$ cat src/rtl/ppm_pkg.sv
// Shared definitions for the PPM pulse-width decoder and its encoder counterpart.
// Holds the FSM state type, the code width and the default pulse limits.
package ppm_pkg;

  localparam int CODE_W = 16;

  localparam logic [15:0] DEF_MIN_WIDTH      = 16'd1;
  localparam logic [15:0] DEF_MAX_WIDTH      = 16'd65534;
  localparam logic [23:0] DEF_TIMEOUT_CYCLES = 24'd200000;

  typedef enum logic [1:0] {
    ST_ARM  = 2'd0,
    ST_IDLE = 2'd1,
    ST_HIGH = 2'd2,
    ST_OVER = 2'd3
  } state_t;

  // A measured width is reportable when it lies inside the accepted window.
  function automatic logic width_ok(input logic [CODE_W-1:0] width,
                                    input logic [CODE_W-1:0] lo,
                                    input logic [CODE_W-1:0] hi);
    return (width >= lo) && (width <= hi);
  endfunction

endpackage

$ cat src/rtl/ppm_sync_edge.sv
// Brings the asynchronous pulse pin into the clock domain and derives
// single-cycle rise/fall indications from the synchronized level.
module ppm_sync_edge #(
  parameter int SYNC_STAGES = 2
) (
  input  logic clk,
  input  logic rst,
  input  logic ppm,
  output logic ppm_s,
  output logic rise,
  output logic fall
);

  logic [SYNC_STAGES-1:0] sync;
  logic                   ppm_d;

  // Synchronizer chain plus one delay flop for edge detection.
  always_ff @(posedge clk or posedge rst) begin
    if (rst) begin
      sync  <= '0;
      ppm_d <= 1'b0;
    end else begin
      sync  <= {sync[SYNC_STAGES-2:0], ppm};
      ppm_d <= sync[SYNC_STAGES-1];
    end
  end

  assign ppm_s = sync[SYNC_STAGES-1];
  assign rise  = ppm_s & ~ppm_d;
  assign fall  = ~ppm_s & ppm_d;

endmodule

$ cat src/rtl/ppm2code.sv
// Pulse-width decoder: a pin-level high time of N clock cycles is reported as
// CODE = N with a VALID strobe; out-of-window pulses give ERR, silence gives LOST.
module ppm2code
  import ppm_pkg::*;
#(
  parameter int          SYNC_STAGES    = 2,
  parameter logic [15:0] MIN_WIDTH      = DEF_MIN_WIDTH,
  parameter logic [15:0] MAX_WIDTH      = DEF_MAX_WIDTH,
  parameter logic [23:0] TIMEOUT_CYCLES = DEF_TIMEOUT_CYCLES
) (
  input  logic              CLK,
  input  logic              RST,
  input  logic              PPM,
  output logic [CODE_W-1:0] CODE,
  output logic              VALID,
  output logic              ERR,
  output logic              LOST
);

  localparam logic [CODE_W-1:0] SETTLE = CODE_W'(SYNC_STAGES);

  state_t            state;
  logic [CODE_W-1:0] width;
  logic [23:0]       tmo_cnt;
  logic              ppm_s;
  logic              rise;
  logic              fall;
  logic              valid_evt;

  ppm_sync_edge #(
    .SYNC_STAGES(SYNC_STAGES)
  ) u_sync (
    .clk  (CLK),
    .rst  (RST),
    .ppm  (PPM),
    .ppm_s(ppm_s),
    .rise (rise),
    .fall (fall)
  );

  assign valid_evt = (state == ST_HIGH) && fall && width_ok(width, MIN_WIDTH, MAX_WIDTH);

  // Pulse measurement FSM. In ARM the width counter doubles as a settle timer so
  // the reset-cleared synchronizer cannot fake a low level and admit a partial pulse.
  always_ff @(posedge CLK or posedge RST) begin
    if (RST) begin
      state <= ST_ARM;
      width <= '0;
      CODE  <= '0;
      VALID <= 1'b0;
      ERR   <= 1'b0;
    end else begin
      VALID <= 1'b0;
      ERR   <= 1'b0;
      case (state)
        ST_ARM: begin
          if (width < SETTLE) begin
            width <= width + 16'd1;
          end else if (!ppm_s) begin
            state <= ST_IDLE;
            width <= '0;
          end else begin
            state <= ST_ARM;
          end
        end
        ST_IDLE: begin
          if (rise) begin
            state <= ST_HIGH;
            width <= 16'd1;
          end else begin
            state <= ST_IDLE;
          end
        end
        ST_HIGH: begin
          if (fall) begin
            if (valid_evt) begin
              CODE  <= width;
              VALID <= 1'b1;
            end else begin
              ERR <= 1'b1;
            end
            state <= ST_IDLE;
          end else if (width >= MAX_WIDTH) begin
            state <= ST_OVER;
          end else begin
            width <= width + 16'd1;
          end
        end
        ST_OVER: begin
          if (fall) begin
            ERR   <= 1'b1;
            state <= ST_IDLE;
          end else begin
            state <= ST_OVER;
          end
        end
        default: begin
          state <= ST_ARM;
          width <= '0;
        end
      endcase
    end
  end

  // Loss-of-signal timer; LOST is sticky from reset until the first accepted pulse.
  always_ff @(posedge CLK or posedge RST) begin
    if (RST) begin
      tmo_cnt <= '0;
      LOST    <= 1'b1;
    end else if (valid_evt) begin
      tmo_cnt <= '0;
      LOST    <= 1'b0;
    end else if (tmo_cnt < TIMEOUT_CYCLES) begin
      tmo_cnt <= tmo_cnt + 24'd1;
      if (tmo_cnt + 24'd1 == TIMEOUT_CYCLES) begin
        LOST <= 1'b1;
      end else begin
        LOST <= LOST;
      end
    end else begin
      LOST <= 1'b1;
    end
  end

endmodule

$ cat config.mk
export PLATFORM = ihp-sg13g2
export DESIGN_NAME = ppm2code
export DESIGN_NICKNAME = d
export VERILOG_FILES = /design/src/rtl/ppm_pkg.sv /design/src/rtl/ppm_sync_edge.sv /design/src/rtl/ppm2code.sv
export SDC_FILE = /design/constraint.sdc
export NUM_CORES = 1
export LEC_CHECK = 0
export ABC_AREA = 1
export BUFFER_PORTS_ARGS = -buffer_cell sg13g2_buf_2
export CAP_MARGIN = 20
export CORE_MARGIN = 20
export CORE_UTILIZATION = 50
export CTS_CLUSTER_SIZE = 7
export DETAILED_ROUTE_END_ITERATION = 7
export PLACE_DENSITY_LB_ADDON = 0.25
export SLEW_MARGIN = 20
export SYNTH_ARGS = -nofsm -noshare
export SYNTH_HDL_FRONTEND = slang
export SYNTH_HIERARCHICAL = 1
export SYNTH_SLANG_ARGS = --single-unit
$ cat constraint.sdc
create_clock -name CLK -period 1.9 [get_ports CLK]
set_input_delay 0.38 -clock CLK [delete_from_list [all_inputs] [get_ports CLK]]
set_output_delay 0.38 -clock CLK [all_outputs]
set_load 0.01 [all_outputs]
==> flow_metrics.tcl <==
set metrics [dict create \
    status "finished, violations left" \
    violations "fanout limit" \
    cts_buffers 17 \
    cpPeakStageDelay_ps 200 \
    drc_errors 0 \
    arrival_ps 2000 \
    min_period_over_period_pct 93.7 \
    die_x_um 147 \
    maxSlewViolCount 0 \
    gr-usage-all-layers_pct 6.39 \
    io_pins 22 \
    cp_max_fo 4 \
    cap_violations 0 \
    tap_cells 0 \
    firstDrtPassIters 4 \
    critical_path_class "reg2reg" \
    post-dp-hpwl_um 7460 \
    fin_setup_tns_ps 0 \
    netlist_area_sq_mm 0.00577 \
    gp_congestion 0.463 \
    dieArea_sq_mm 0.0217 \
    drv_fanout 1 \
    synth_ff_type "dfrbpq_1" \
    cellPowerDensity_mw_per_mm2 563 \
    synth_top_cells_by_count "nand2_1 (74), dfrbpq_1 (64), inv_1 (57)" \
    yosys.area.top_type "dfrbpq_1" \
    tritoncts "built" \
    cts_hold_buffers 0 \
    max-clock-path-buffers 2 \
    clkSinkCount 64 \
    synth_xor_xnor_area_share_pct 1.76 \
    fillCellCount 559 \
    wl_per_cell_um 21.7 \
    first_iter_violations 153 \
    ant_nets 0 \
    root_buffer "buf_4" \
    yosysWarnings 4 \
    ir_drop_mv 7.14 \
    crit_chain "inv_2 -> nor3_2 -> nand4_1 -> buf_2 -> nor3_2 -> nand3_1 -> nor3_2 -> nand3_1 -> xnor2_1 -> nor2_1 -> nand2_1 -> nor2_2 -> nand2_2 -> nand2_2 -> nand2_2" \
    clk_latency_ps 330 \
    avgSynthCellArea_sq_um 15.1 \
    synth_comb_area_leader "simple AND/OR/NAND/NOR gates" \
    cp_slowest_cell "dfrbpq_1" \
    yosys.area.top_type_share_pct 54.4 \
    antenna_found_initial 0 \
    synthSimpleGateAreaFrac_pct 27.2 \
    ys_ff_latch 64 \
    synth_area_leaders "dfrbpq_1 (54%), nand2_1 (9.3%), o21ai_1 (6.3%)" \
    dieHeight_um 147 \
    ctsHtreeMaxLevel 4 \
    synthToLayoutAreaGrowth_pct 14.0 \
    syn_nets 384 \
    synth_compound_area_share_pct 9.84 \
    fin_worst_skew_ps 4.36 \
    muxShareOfSynthArea_pct 0 \
    tightestPinTransition_ps 258 \
    grt_pass1_wl_um 15600 \
    relSlewSlack_pct 89.7 \
    std_cell_rows 27 \
    final_layout_size_suffix_gt1_share_pct 15.0 \
    required_ps 2120 \
    vias_per_cell 6.02 \
    leakagePower_nw 311 \
    clk_pin_slew_ps 30 \
    start_util_pct 52.8 \
    coreArea_sq_mm 0.0109 \
    crit_path_end_kind "flip-flop" \
    grt_pass1_vias 2645 \
    period_minus_slack_ps 1780 \
    insertedDiodeCount 0 \
    dpl_worst_slack_ps 131 \
    wl_um 9720 \
    worst_slack_ps 120 \
    fmax_ghz 0.562 \
    vias 2695 \
    fin_util_pct 60.2 \
    ys_seq_area_share_pct 54.4 \
    grt_setup_unrepaired "no" \
    finalSetupViolCount 0 \
    grt-ovfl-total 0 \
    hold_viol_final 0 \
    cp-start-kind "flip-flop" \
    nets 453 \
    ys_types 24 \
    io_buffers 21 \
    synth_cells 381 \
    grt_max_degree 17 \
    synthMostInstantiatedCell "nand2_1" \
    holdCritPathClass "in2reg" \
]
## placed cells by master (no fill, tap or decap), types with 3 or more instances in the layout
| cell type | n |
|---|---|
| a22oi_1 | 3 |
| nand2_1 | 74 |
| nor4_1 | 5 |
| nor2_1 | 29 |
| buf_8 | 16 |
| buf_2 | 24 |
| inv_1 | 57 |
| nor3_1 | 16 |
| and3_1 | 4 |
| nand2_2 | 6 |
| buf_1 | 31 |
| o21ai_1 | 40 |
| nand3_1 | 16 |
| inv_2 | 5 |
| a21oi_1 | 19 |
| nand2b_1 | 3 |
| nor3_2 | 8 |
| dfrbpq_1 | 63 |
| xnor2_1 | 7 |
| nor2_2 | 4 |
| nand4_1 | 12 |
## timing repair
| action | in CTS | in global routing |
|---|---|---|
| endpoints found under the setup margin | 0 | 1 |
| resized for setup | 0 | 2 |
| setup buffers | 0 | 6 |
| endpoints found under the hold margin | 0 | 0 |
## power by group
part / total [mW] / switching (mW) / internal (mW)
combinational: 0.560 / 0.358 / 0.202
clock: 0.987 / 0.355 / 0.633
sequential: 2.15 / 0.0849 / 2.07
## registers in the layout, indices dropped and copies added, names as in the netlist
name / count
u_sync/ppm_d: 1
CODE: 16
ERR: 1
u_sync/sync: 2
VALID: 1
state: 2
width: 16
tmo_cnt: 24
LOST: 1
## kinds of logic after synthesis
group | after synthesis
buf+inv | 68
compound gates | 62
xor+xnor | 7
simple gates | 180
flops | 64
## metal layers
layer | vias to the layer above | routed length, um | track usage, %
Metal5 | - | 0 | 0
Metal4 | 0 | 229 | 0.107
Metal1 | 1433 | - | -
Metal2 | 1212 | 5590 | 16.9
Metal3 | 50 | 3900 | 9.49
## worst max-delay path: cells and delay by family, from the launching register on
family        cells  cell delay, ps
buf+inv           2             170
xor+xnor          1             140
simple gates     12            1160
flops             1             200
## metrics by stage
stage	instance area (sq um)	hold WS [ps]	power [mW]	instances
final	6570	138	3.70	448
after global routing	6570	109	3.87	448
after CTS	6520	125	3.72	442
after detailed placement	6130	186	2.72	425
after global placement	6130	189	2.71	425
after floorplan	5770	184	2.53	381
## layout make-up
class,instances,area (sq um),share of cell area (%)
Clock buffer,17,392,5.96
Inverter,63,357,5.44
Sequential cell,64,3140,47.7
Timing Repair Buffer,55,443,6.73
Multi-Input combinational cell,249,2240,34.1
## worst paths after layout
kind,from,endpoint,slack [ps],cells past startpoint
max,tmo_cnt[3],LOST,120,15
min,PPM,u_sync/sync[0],140,1
max reg2reg,tmo_cnt[3],LOST,120,15
min reg2reg,u_sync/sync[0],u_sync/sync[1],200,0
max in group asynchronous,RST,CODE[2],1020,4
min in group asynchronous,RST,u_sync/ppm_d,300,2
No activity file was read; power rests on OpenSTA's default activity.
